<file path="src/rtl/freq_divider.sv">
// freq_divider: free-running N-bit counter producing a 2^N divided clock.
// clk256 is the counter MSB flop; tick flags the all-ones count.
module freq_divider #(
  parameter int N = 8
) (
  input  logic         clk,
  input  logic         reset,
  output logic         clk256,
  output logic [N-1:0] count,
  output logic         tick
);

  logic [N-1:0] cnt_q;

  always_ff @(posedge clk) begin
    if (reset) begin
      cnt_q <= '0;
    end else begin
      cnt_q <= cnt_q + N'(1);
    end
  end

  // MSB taken straight from the register so the divided clock cannot glitch
  assign clk256 = cnt_q[N-1];
  assign count  = cnt_q;
  assign tick   = &cnt_q;

endmodule

</file>
<file path="config.mk">
export PLATFORM = asap7
export DESIGN_NAME = freq_divider
export DESIGN_NICKNAME = d
export VERILOG_FILES = /design/src/rtl/freq_divider.sv
export SDC_FILE = /design/constraint.sdc
export NUM_CORES = 1
export LEC_CHECK = 0
export ABC_CLOCK_PERIOD_IN_PS = 180
export BUFFER_PORTS_ARGS = -buffer_cell BUFx4_ASAP7_75t_R
export CAP_MARGIN = 0
export CORE_AREA = 2.5 2.5 6.6 6.8
export CORNER = TC
export CTS_BUF_LIST = BUFx2_ASAP7_75t_R
export CTS_CLUSTER_DIAMETER = 40
export CTS_CLUSTER_SIZE = 8
export DETAILED_ROUTE_END_ITERATION = 6
export DIE_AREA = 0 0 9.1 9.3
export GPL_ROUTABILITY_DRIVEN = 0
export MAX_ROUTING_LAYER = M5
export PLACE_DENSITY = 0.55
export SLEW_MARGIN = 20
export SYNTH_ARGS = -nofsm -noshare
export SYNTH_HDL_FRONTEND = slang
export SYNTH_SLANG_ARGS = --single-unit
</file>
<file path="constraint.sdc">
# times in ps, capacitances in fF
create_clock -name clk -period 180 [get_ports clk]
set_input_delay 36 -clock clk [delete_from_list [all_inputs] [get_ports clk]]
set_output_delay 36 -clock clk [all_outputs]
set_load 2 [all_outputs]
</file>
* After elaboration in Yosys (flattened, before gate mapping)
Index checks and enable logic that the tools add are counted.
** Word-level totals
- Register bits :: 8
- Input bits :: 2
- Output and inout port bits :: 10
- Logic and storage cells :: 3
** Cells by class
- $add $sub $neg :: 1
- Reductions and logical operators :: 1
** Operators by type and width (count)
- 8-bit by 1-bit adder with 8-bit output, second input constant :: 1
- 8-bit AND reduction :: 1

* Longest topological paths before layout
Gate-level depths: netlist of the first run.
- Depth after elaboration :: 1
- Depth in mapped cells :: 4
- Mapped depth without buffers :: 3

* Worst setup path after synthesis of the first run
No wires, ideal clock.
- Path type :: register -> output
- Start point :: register cnt_q[0] (netlist: count[0])
- End point :: output tick
- Arrival time :: 164.6 ps
- Required time :: 144.0 ps
- Slack :: -20.6 ps
- Cell stages (with the launch flop) :: 4
- Buffers on the path :: 0
- Cell sequence :: DFFHQNx1 -> OR4x1 -> OR3x1 -> INVx1
** On the way
- Word-level cells in the longest chain between the ends :: 1
** RTL lines
- from (decl) :: line 13 : logic [N-1:0] cnt_q;
- from (signal assigned) :: line 19 : cnt_q <= cnt_q + N'(1);
- 8-bit AND reduction :: line 26 : assign tick = &cnt_q;
- to (decl) :: line 10 : output logic tick
No other way between the ends.

* Worst setup path after layout of the first run
- Start point :: register cnt_q[2] (netlist: count[2])
- End point :: output tick
Same word-level chain as after synthesis.

==> results of run 1 <==
Yosys cell counts:
cell type             count  area (um2)
AND2x2_ASAP7_75t_R        2       0.175
AND3x1_ASAP7_75t_R        3       0.262
AND3x2_ASAP7_75t_R        2       0.204
AO21x1_ASAP7_75t_R        1      0.0875
AOI21x1_ASAP7_75t_R       1       0.117
BUFx2_ASAP7_75t_R         1      0.0729
BUFx4f_ASAP7_75t_R        1       0.117
DFFHQNx1_ASAP7_75t_R      8        2.33
INVx1_ASAP7_75t_R         9       0.394
INVx4_ASAP7_75t_R         1      0.0875
NAND2x1_ASAP7_75t_R       2       0.175
OAI21x1_ASAP7_75t_R       3       0.350
OR3x1_ASAP7_75t_R         3       0.262
OR3x2_ASAP7_75t_R         1       0.102
OR4x1_ASAP7_75t_R         1       0.102
OR5x1_ASAP7_75t_R         1       0.117
XOR2x2_ASAP7_75t_R        1       0.160
worst reg2reg max path, stage delays in order (launching register included):
cell                  delay, ps
DFFHQNx1_ASAP7_75t_R         54
BUFx3_ASAP7_75t_R            26
OR5x1_ASAP7_75t_R            58
BUFx3_ASAP7_75t_R            28
OAI21x1_ASAP7_75t_R          14
AOI21x1_ASAP7_75t_R          10
cells by family (layout without fill, tap and decap cells):
kind of cell / count (synthesis) / in the layout / share of synthesized area (%)
AND/OR/NAND/NOR: 15 / 15 / 27.4
buffers and inverters: 12 / 43 / 13.1
flip-flops: 8 / 8 / 45.6
AO/OA/AOI/OAI: 5 / 5 / 10.8
XOR/XNOR: 1 / 1 / 3.13
worst max path at each step:
stage / from / end / slack [ps] / cells past startpoint
2_1_floorplan: count[0] / tick / -21 / 3
3_3_place_gp: count[2] / tick / -16 / 4
3_5_place_dp: count[2] / tick / -17 / 4
4_1_cts: count[0] / tick / -57 / 4
5_1_grt: count[3] / tick / -63 / 4
6_report: count[2] / tick / -55 / 4
where the power goes:
part	switching, mW	internal (mW)	total, mW
clock	0.0175	0.0171	0.0346
combinational	0.00813	0.0120	0.0202
sequential	0.000875	0.0550	0.0558
total	0.0265	0.0840	0.111
cell type report:
type,count,area [um2],share of cell area [%]
Timing Repair Buffer,30,3.13,33.8
Sequential cell,8,2.33,25.2
Multi-Input combinational cell,21,2.11,22.8
Tap cell,30,0.875,9.43
Inverter,10,0.598,6.45
Clock buffer,3,0.219,2.36
routing by layer:
metal / GRT usage (%) / routed length, um
M5: 0.574 / 2
M7: - / 0
M3: 3.47 / 60
M4: 2.03 / 18
M6: - / 0
M2: 2.90 / 40
layout by cell type (no fill, tap or decap), drive strengths merged:
cell type,netlist,layout
BUF,2,33
INV,10,10
DFFHQN,8,8
AND3,5,5
OR3,4,4
OAI21,3,3
NAND2,2,2
AND2,2,2
OR4,1,1
OR5,1,1
AOI21,1,1
AO21,1,1
XOR2,1,1
what timing repair did:
item,4_1_cts,5_1_grt
setup buffers,7,7
pin swaps,2,2
setup endpoints to repair,13,13
gates resized for setup,19,6
==> implementation parameters, run 1 <==
Parameter                              Value

Setup path
  Launch point of the worst reg-to-reg path ... count[2]
  Worst Path Class, Setup ... register to output port
  Critical path startpoint category ... register
  End of the worst register-to-register path ... count[5]
  CP arrival ... between 150 and 200 ps
  Register-to-register path setup slack ... -14 ps
  Critical path capture point type ... output port
  Largest delay contributor family on the critical path ... simple AND/OR/NAND/NOR gates
  Largest stage delay on the critical path ... 54 ps
  Series of cell instances along the critical path ... OR4x1 > OR3x1 > INVx1 > BUFx4f
  Slowest cell on crit path ... DFFHQNx1_ASAP7_75t_R
  Count of cells along the worst register-to-register path ... 5
  Bufs and invs on worst path ... 2
  Biggest fanout along the worst timing path ... 2
  Required arrival time at the worst endpoint ... about 140 ps

Floorplan
  Height of the die ... approximately 9.3 um
  Total number of placement rows ... 15
  Starting utilization of the core area ... 31.2%
  Die Outline Area ... 84.6 um2
  Count of boundary I/O pins ... 12
  Floorplan die width ... approximately 9.1 um
  Area of the placeable core ... about 16 um2

Pwr
  Final Power ... 111 uW
  Power density relative to cell area ... 11900 nW/um2
  Leak Pwr ... 11.7 nW
  Largest voltage drop on the vdd net ... about 4.3 mV

Synthesis
  Number of instances in the synthesized netlist ... just over 40
  Synthesis-stage register bit count ... 8
  Cell area after technology mapping ... 5.12 um2
  Synth Area per Inst ... 0.125 um2
  Synth Net Count ... 43
  Distinct cell type count after synthesis ... 17
  Sequential share of the synthesized area ... 45.6%
  Count of yosys warnings during synthesis ... 1

Place
  PortBufs ... 11
  Placed wire-length estimate after detailed placement ... ~90 um
  Area post-placement ... roughly 7.7 um2
  Worst slack at placement ... -17.4 ps
  Cell count after placement ... 89

Detailed routing
  Final Routed Wirelength ... between 100 and 150 um
  Detailed-route wire length per cell ... around 1.2 um
  Via count ... 430
  Routed Antenna Nets ... 0
  DRC violations left ... 0
  Initial drt markers ... 6
  Routed vias/inst ... between 4 and 5
  Pre-antenna DRT Iters ... 2

Clock network
  Clock Sinks ... 8
  Post-CTS Hold Fix Bufs ... 0
  Clock slew at reported path FFs ... around 16 ps
  CTS tree ... done
  Htree depth ... 1
  Clock latency at the later pin of the worst-skew pair ... approximately 37 ps
  Clk Tree Root Cell ... BUFx2_ASAP7_75t_R
  Buffer depth of the longest clock path ... 2
  Inserted Clock Buffers ... 3

Min path
  Worst hold path type ... input port to register
  Origin of the worst min-delay path ... reset
  Terminating pin of the worst hold path ... count[5]
  Worst hold stages ... 4

Timing
  Transition time at the pin with the least slew margin ... 30.9 ps
  Worst-case headroom to the max-slew limit ... between 90% and 100%
  Final number of setup-violating endpoints ... 6
  Number of endpoints with negative hold slack in the final report ... 0
  Final worst clock skew ... between 1.5 and 2 ps
  Final worst path period share ... 130%
  Post-layout minimum cycle time ... around 230 ps
  Max Clock Freq ... 4260 MHz
  Max Slew Vio Count ... 0
  Setup_tns ... -89.1 ps
  Fin Hold WS ... between 20 and 30 ps
  Setup repair after global routing missed its margin ... yes
  Final worst-path setup slack ... -54.6 ps

Run status
  Outcome ... finished with violations
  Failing checks ... setup timing

Finish
  Layout Nets ... 76
  Total of fill cells in the finished design ... 100
  Fraction of layout instances using a drive strength above 1 ... between 60% and 70%
  Antenna cells ... 0
  Layout Area Growth over Synthesis ... 81.2%
  Core occupancy in the finished layout ... about 57%
  Number of standard cells in the layout, taps in and fillers out ... slightly above 100
  Post-route cell area ... between 9 and 10 um2
  Max reg flops ... 8

GRT
  Overflow left after global routing ... 0
  GRT Overall Usage ... 2.36%
  Maximum number of pins on one net before global-route repair ... 9
  Wire length of the first global-routing pass ... between 150 and 200 um
  Vias in the first global route ... between 400 and 500

Flow run
  Number of maximum-capacitance constraint violations ... 0
Power figures use the tool's default switching activity.
==> inputs of run 2 (changes only) <==
--- a/config.mk
+++ b/config.mk
@@ -17,7 +17,8 @@
 export DIE_AREA = 0 0 9.1 9.3
 export GPL_ROUTABILITY_DRIVEN = 0
 export MAX_ROUTING_LAYER = M5
-export PLACE_DENSITY = 0.55
+export PLACE_DENSITY_LB_ADDON = 0.2
+export SETUP_SLACK_MARGIN = 30.0
 export SLEW_MARGIN = 20
 export SYNTH_ARGS = -nofsm -noshare
 export SYNTH_HDL_FRONTEND = slang
==> run 2 against run 1 <==
The run still ends with setup timing unresolved; sequential power about the same; final cell count stayed put; design area increased by 3.0%; worst hold slack improved by 0.93 ps; die area unchanged; total power grew 1.4%; non-clock buffer count unchanged; sequential share of layout area decreased by 0.73 points; via count decreased by 1.2%; largest cell class unchanged; highest routed layer unchanged.
==> implementation parameters, run 2 (synthesis gave the netlist of run 1 again) <==
Parameter                              Value

Setup path
  Slowest cell on crit path ... DFFHQNx1_ASAP7_75t_R
  CP arrival ... ~200 ps
  Largest delay contributor family on the critical path ... simple AND/OR/NAND/NOR gates
  Required arrival time at the worst endpoint ... about 140 ps
  Count of cells along the worst register-to-register path ... 5
  Largest stage delay on the critical path ... roughly 53 ps
  Series of cell instances along the critical path ... OR4x1 > OR3x1 > INVx1 > BUFx4f
  Biggest fanout along the worst timing path ... 2
  Register-to-register path setup slack ... -13 ps
  Worst Path Class, Setup ... register to output port
  Critical path startpoint category ... register
  Critical path capture point type ... output port
  Launch point of the worst reg-to-reg path ... count[2]
  Bufs and invs on worst path ... 2
  End of the worst register-to-register path ... count[5]

Detailed routing
  Routed Antenna Nets ... 0
  Via count ... roughly 430
  Pre-antenna DRT Iters ... 2
  Final Routed Wirelength ... between 100 and 150 um
  DRC violations left ... 0
  Wire length on M3 ... 48 um
  Initial drt markers ... 4
  Routed wl M4 ... around 26 um
  Routed vias/inst ... about 4.2
  Wire length on M2 ... 42 um
  Detailed-route wire length per cell ... about 1.2 um

Timing
  Final worst clock skew ... between 1.5 and 2 ps
  Max Clock Freq ... approximately 4300 MHz
  Post-layout minimum cycle time ... 234 ps
  Final number of setup-violating endpoints ... 6
  Final worst-path setup slack ... -54.2 ps
  Worst-case headroom to the max-slew limit ... 89.7%
  Number of endpoints with negative hold slack in the final report ... 0
  Transition time at the pin with the least slew margin ... between 30 and 40 ps
  Fin Hold WS ... between 30 and 40 ps
  Max Slew Vio Count ... 0
  Setup repair after global routing missed its margin ... yes
  Final worst path period share ... 130%

Pwr
  Largest voltage drop on the vdd net ... about 3 mV
  Net switching power ... ~27 uW
  Share of power burned in combinational logic ... between 10% and 20%
  Sequential cell fraction of total power ... 49.9%
  Power density relative to cell area ... about 12000 nW/um2
  Fraction of power spent switching nets ... about a quarter
  Leak Pwr ... between 10 and 15 nW
  Final Power ... between 100 and 150 uW
  Internal Power ... roughly 86 uW
  Share of power burned in the clock network ... a little under a third

Finish
  Antenna cells ... 0
  Layout Area Growth over Synthesis ... 86.6%
  Most frequent cells in the layout ... 16 x BUFx3_ASAP7_75t_R, 12 x BUFx6f_ASAP7_75t_R, 8 x DFFHQNx1_ASAP7_75t_R
  Max reg flops ... 8
  Layout Nets ... 76
  Total of fill cells in the finished design ... 107
  Number of standard cells in the layout, taps in and fillers out ... between 100 and 150
  Post-route cell area ... ~9.5 um2
  Most common cell after layout, fill and taps aside ... BUFx3_ASAP7_75t_R
  Fraction of layout instances using a drive strength above 1 ... around two thirds
  Core occupancy in the finished layout ... between 50 and 60%

Place
  PortBufs ... 11
  Cell count after placement ... 90
  Placed wire-length estimate after detailed placement ... approximately 89 um
  Area post-placement ... a little under 8 um2

Min path
  Origin of the worst min-delay path ... reset
  Worst hold stages ... 4
  Worst hold path type ... input port to register
  Terminating pin of the worst hold path ... count[5]

Flow run
  Number of maximum-capacitance constraint violations ... 0

GRT
  Maximum number of pins on one net before global-route repair ... 9
  Wire length of the first global-routing pass ... between 150 and 200 um
  Overflow left after global routing ... 0
  Vias in the first global route ... between 400 and 500
  GRT Overall Usage ... about 2.5%

Run status
  Outcome ... finished with violations
  Failing checks ... setup timing

Clock network
  Buffer depth of the longest clock path ... 2
  Inserted Clock Buffers ... 3
  Htree depth ... 1
  CTS tree ... done
  Clk Tree Root Cell ... BUFx2_ASAP7_75t_R
  Clock latency at the later pin of the worst-skew pair ... approximately 37 ps
  Clock Sinks ... 8
  Clock slew at reported path FFs ... about 15 ps

Floorplan
  Total number of placement rows ... 15
  Die Outline Area ... between 80 and 90 um2
  Floorplan die width ... just over 9 um
  Height of the die ... 9.30 um
  Area of the placeable core ... ~16 um2
  Count of boundary I/O pins ... 12
  Starting utilization of the core area ... between 30% and 40%
-- run 2: cell count changes in the layout (fill, tap and decap cells not counted) --
cell,delta
INVx1_ASAP7_75t_R,-1
BUFx6f_ASAP7_75t_R,+5
INVx2_ASAP7_75t_R,-1
BUFx4f_ASAP7_75t_R,-2
BUFx3_ASAP7_75t_R,-3
INVx3_ASAP7_75t_R,+2
-- run 2: cell type report --
| cell class | count | area (um2) | area share (%) |
|---|---|---|---|
| Multi-Input combinational cell | 21 | 2.11 | 22.1 |
| Sequential cell | 8 | 2.33 | 24.4 |
| Inverter | 10 | 0.642 | 6.72 |
| Clock buffer | 3 | 0.219 | 2.29 |
| Tap cell | 30 | 0.875 | 9.16 |
| Timing Repair Buffer | 30 | 3.37 | 35.3 |
-- run 2: power groups by stage --
stage	clock network [mW]	registers (mW)	logic, mW
2_1_floorplan	0	0.0586	0.00691
3_3_place_gp	0	0.0575	0.0149
3_5_place_dp	0	0.0575	0.0148
4_1_cts	0.0339	0.0559	0.0199
5_1_grt	0.0354	0.0559	0.0231
6_report	0.0340	0.0559	0.0222
-- run 2: per-stage QoR --
stage	setup TNS [ps]	setup WS (ps)
floorplan	-26.8	-19.4
global placement	-44.1	-16.9
detailed placement	-46.0	-17.4
CTS	-86.8	-56.5
global route	-138	-61.5
finish	-92.6	-54.2
-- run 2: tightest hold or removal path, stage by stage --
cell and delay, ps:
BUFx4_ASAP7_75t_R 21, INVx4_ASAP7_75t_R 9, OAI21x1_ASAP7_75t_R 8, AOI21x1_ASAP7_75t_R 7
-- run 2: routing by layer --
layer / part of all wire (%) / track usage, %
M2: 35 / 3.62
M3: 40 / 2.90
M4: 22 / 2.18
M5: 1.7 / 0.860
M6: 0 / -
M7: 0 / -
-- run 2: what timing repair did --
item | in CTS | in global routing
gates resized for setup | 29 | 4
pin swaps | 8 | 5
setup endpoints to repair | 15 | 17
setup buffers | 6 | 3
hold buffers | 0 | 0
-- run 2: how the worst max path moves through the flow --
stage                   from  endpoint  slack, ps  cells past startpoint
floorplan           count[0]      tick        -19                      3
global placement    count[3]  count[6]        -17                      4
detailed placement  count[3]  count[6]        -17                      4
CTS                 count[0]      tick        -57                      4
global route        count[3]      tick        -62                      4
finish              count[3]      tick        -54                      4
==> inputs of run 3 (changes only) <==
--- a/config.mk
+++ b/config.mk
@@ -5,7 +5,7 @@
 export SDC_FILE = /design/constraint.sdc
 export NUM_CORES = 1
 export LEC_CHECK = 0
-export ABC_CLOCK_PERIOD_IN_PS = 180
+export ABC_CLOCK_PERIOD_IN_PS = 290
 export BUFFER_PORTS_ARGS = -buffer_cell BUFx4_ASAP7_75t_R
 export CAP_MARGIN = 0
 export CORE_AREA = 2.5 2.5 6.6 6.8
@@ -17,7 +17,6 @@
 export DIE_AREA = 0 0 9.1 9.3
 export GPL_ROUTABILITY_DRIVEN = 0
 export MAX_ROUTING_LAYER = M5
-export PLACE_DENSITY_LB_ADDON = 0.2
 export SETUP_SLACK_MARGIN = 30.0
 export SLEW_MARGIN = 20
 export SYNTH_ARGS = -nofsm -noshare
==> constraint.sdc (replaced) <==
# times in ps, capacitances in fF
create_clock -name clk -period 290 [get_ports clk]
set_input_delay 58 -clock clk [delete_from_list [all_inputs] [get_ports clk]]
set_output_delay 58 -clock clk [all_outputs]
set_load 2 [all_outputs]
==> run 3 against run 2 <==
The run now ends clean; total power shrank 41%; wire length shrank 11%; utilization shrank 9.8 points.
==> implementation parameters, run 3 (synthesis gave the netlist of run 1 again) <==
Parameter                              Value

Setup path
  Largest delay contributor family on the critical path ... simple AND/OR/NAND/NOR gates
  CP arrival ... roughly 200 ps
  Register-to-register path setup slack ... roughly 74 ps
  Required arrival time at the worst endpoint ... between 200 and 250 ps
  Critical path startpoint category ... register
  Bufs and invs on worst path ... 2
  Series of cell instances along the critical path ... OR4x1 > OR3x1 > INVx1 > BUFx4f
  Launch point of the worst reg-to-reg path ... count[1]
  Count of cells along the worst register-to-register path ... 5
  Worst Path Class, Setup ... register to output port
  Timing startpoint of the critical path ... count[3]
  Slowest cell on crit path ... DFFHQNx1_ASAP7_75t_R
  Largest stage delay on the critical path ... 55 ps
  Worst setup endpoint ... tick
  Critical path capture point type ... output port
  End of the worst register-to-register path ... count[6]
  Biggest fanout along the worst timing path ... 2
  Logic depth of the worst setup path including buffers ... 4

Timing
  Max Slew Vio Count ... 0
  Number of endpoints with negative hold slack in the final report ... 0
  Max Clock Freq ... 3860 MHz
  Post-layout minimum cycle time ... 259 ps
  Final worst path period share ... between 80 and 90%
  Final number of setup-violating endpoints ... 0
  Final worst clock skew ... roughly 1.4 ps
  Final worst-path setup slack ... between 30 and 40 ps
  Setup repair after global routing missed its margin ... yes
  Transition time at the pin with the least slew margin ... between 40 and 50 ps
  Worst-case headroom to the max-slew limit ... a little under nine tenths
  Setup_tns ... 0 ps

Floorplan
  Area of the placeable core ... 16.4 um2
  Count of boundary I/O pins ... 12
  Die Outline Area ... between 80 and 90 um2
  Total number of placement rows ... 15
  Height of the die ... approximately 9.3 um
  Floorplan die width ... between 9 and 10 um
  Starting utilization of the core area ... between 30% and 40%

Finish
  Most frequent cells in the layout ... 10 x BUFx4_ASAP7_75t_R, 9 x INVx1_ASAP7_75t_R, 9 x BUFx3_ASAP7_75t_R
  Area of combinational cells with multiple inputs ... roughly 2.1 um2
  Max reg flops ... 8
  Core occupancy in the finished layout ... between 40% and 50%
  Storage cell area ... 2.33 um2
  Post-route cell area ... 7.95 um2
  Most common cell after layout, fill and taps aside ... BUFx4_ASAP7_75t_R
  Total of fill cells in the finished design ... between 90 and 100
  Number of standard cells in the layout, taps in and fillers out ... 92
  Layout Area Growth over Synthesis ... 55.3%
  Antenna cells ... 0
  Layout Nets ... between 60 and 70
  Fraction of layout instances using a drive strength above 1 ... around 48%

Detailed routing
  Initial drt markers ... 5
  Routed wl M4 ... 15 um
  Final Routed Wirelength ... roughly 110 um
  Wire length on M3 ... slightly above 40 um
  Pre-antenna DRT Iters ... 2
  Routed vias/inst ... around 4.2
  Wire length on M2 ... approximately 40 um
  DRC violations left ... 0
  Detailed-route wire length per cell ... between 1 and 1.5 um
  Routed Antenna Nets ... 0
  Via count ... between 300 and 400

Min path
  Worst hold path type ... input port to register

Flow run
  Number of maximum-capacitance constraint violations ... 0

Clock network
  Post-CTS Hold Fix Bufs ... 0
  Buffer depth of the longest clock path ... 2
  Clock slew at reported path FFs ... about 16 ps
  Htree depth ... 1
  CTS tree ... done
  Clock latency at the later pin of the worst-skew pair ... between 30 and 40 ps
  Clock Sinks ... 8
  Clk Tree Root Cell ... BUFx2_ASAP7_75t_R
  Inserted Clock Buffers ... 3

Pwr
  Power density relative to cell area ... about 8300 nW/um2
  Leak Pwr ... between 8 and 9 nW
  Largest voltage drop on the vdd net ... roughly 2.6 mV

GRT
  Maximum number of pins on one net before global-route repair ... 9
  GRT Overall Usage ... 2.16%
  Overflow left after global routing ... 0
  Wire length of the first global-routing pass ... 168 um
  Vias in the first global route ... 350

Place
  Placed wire-length estimate after detailed placement ... ~78 um
  Cell count after placement ... around 80
  Worst slack at placement ... roughly 43 ps
  PortBufs ... 11
  Area post-placement ... ~7.0 um2

Run status
  Outcome ... finished clean
==> run 3: cell types whose count changed in the layout (fill, tap and decap cells not counted) <==
cell / delta
BUFx4_ASAP7_75t_R: +9
INVx1_ASAP7_75t_R: +8
INVx2_ASAP7_75t_R: -5
BUFx3_ASAP7_75t_R: -7
BUFx6f_ASAP7_75t_R: -12
INVx3_ASAP7_75t_R: -3
==> run 3: worst min-delay path by stage <==
stage             start       end  slack [ps]  cells past startpoint
2_1_floorplan     reset  count[5]          65                      3
3_3_place_gp   count[7]  count[7]          69                      2
6_report          reset  count[5]          51                      4
3_5_place_dp   count[7]  count[7]          70                      2
4_1_cts           reset  count[5]          51                      4
5_1_grt           reset  count[7]          51                      3
==> run 3: through the flow <==
step           hold slack (ps)  power [mW]
2_1_floorplan             65.3      0.0406
3_3_place_gp              69.0      0.0434
3_5_place_dp              70.0      0.0433
4_1_cts                   51.1      0.0653
5_1_grt                   50.8      0.0680
6_report                  51.4      0.0658
==> run 3: report_power, final <==
| part | switching, mW | internal, mW |
|---|---|---|
| Sequential | 0.000573 | 0.0341 |
| Combinational | 0.00408 | 0.00569 |
| Clock | 0.0108 | 0.0106 |
==> run 3: final cells by class <==
type	instances	area share, %
inverters	10	6.06
clock buffers	3	2.75
multi-input cells	21	26.6
flip-flops and latches	8	29.4
repair buffers	20	24.2
well taps	30	11.0
==> run 3: per-layer routing <==
metal | GRT usage (%) | up-vias | part of all wire, %
M7 | - | - | 0
M6 | - | 0 | 0
M5 | 1.53 | 0 | 7.5
M4 | 1.14 | 8 | 14
M3 | 2.29 | 19 | 39
M2 | 3.45 | 188 | 38
M1 | - | 172 | -
==> run 3: repair_timing <==
action | 4_1_cts | 5_1_grt
hold endpoints to repair | 0 | 0
setup endpoints to repair | 1 | 1
gates resized for setup | 1 | 0
setup buffers | 7 | 1
pin swaps | 3 | 2
==> run 3: worst register-to-register path, delay by kind of cell, from the launching register on <==
family | cells | stage delay [ps]
compound gates | 1 | 19
buf+inv | 2 | 42
flops | 1 | 54
simple gates | 2 | 90
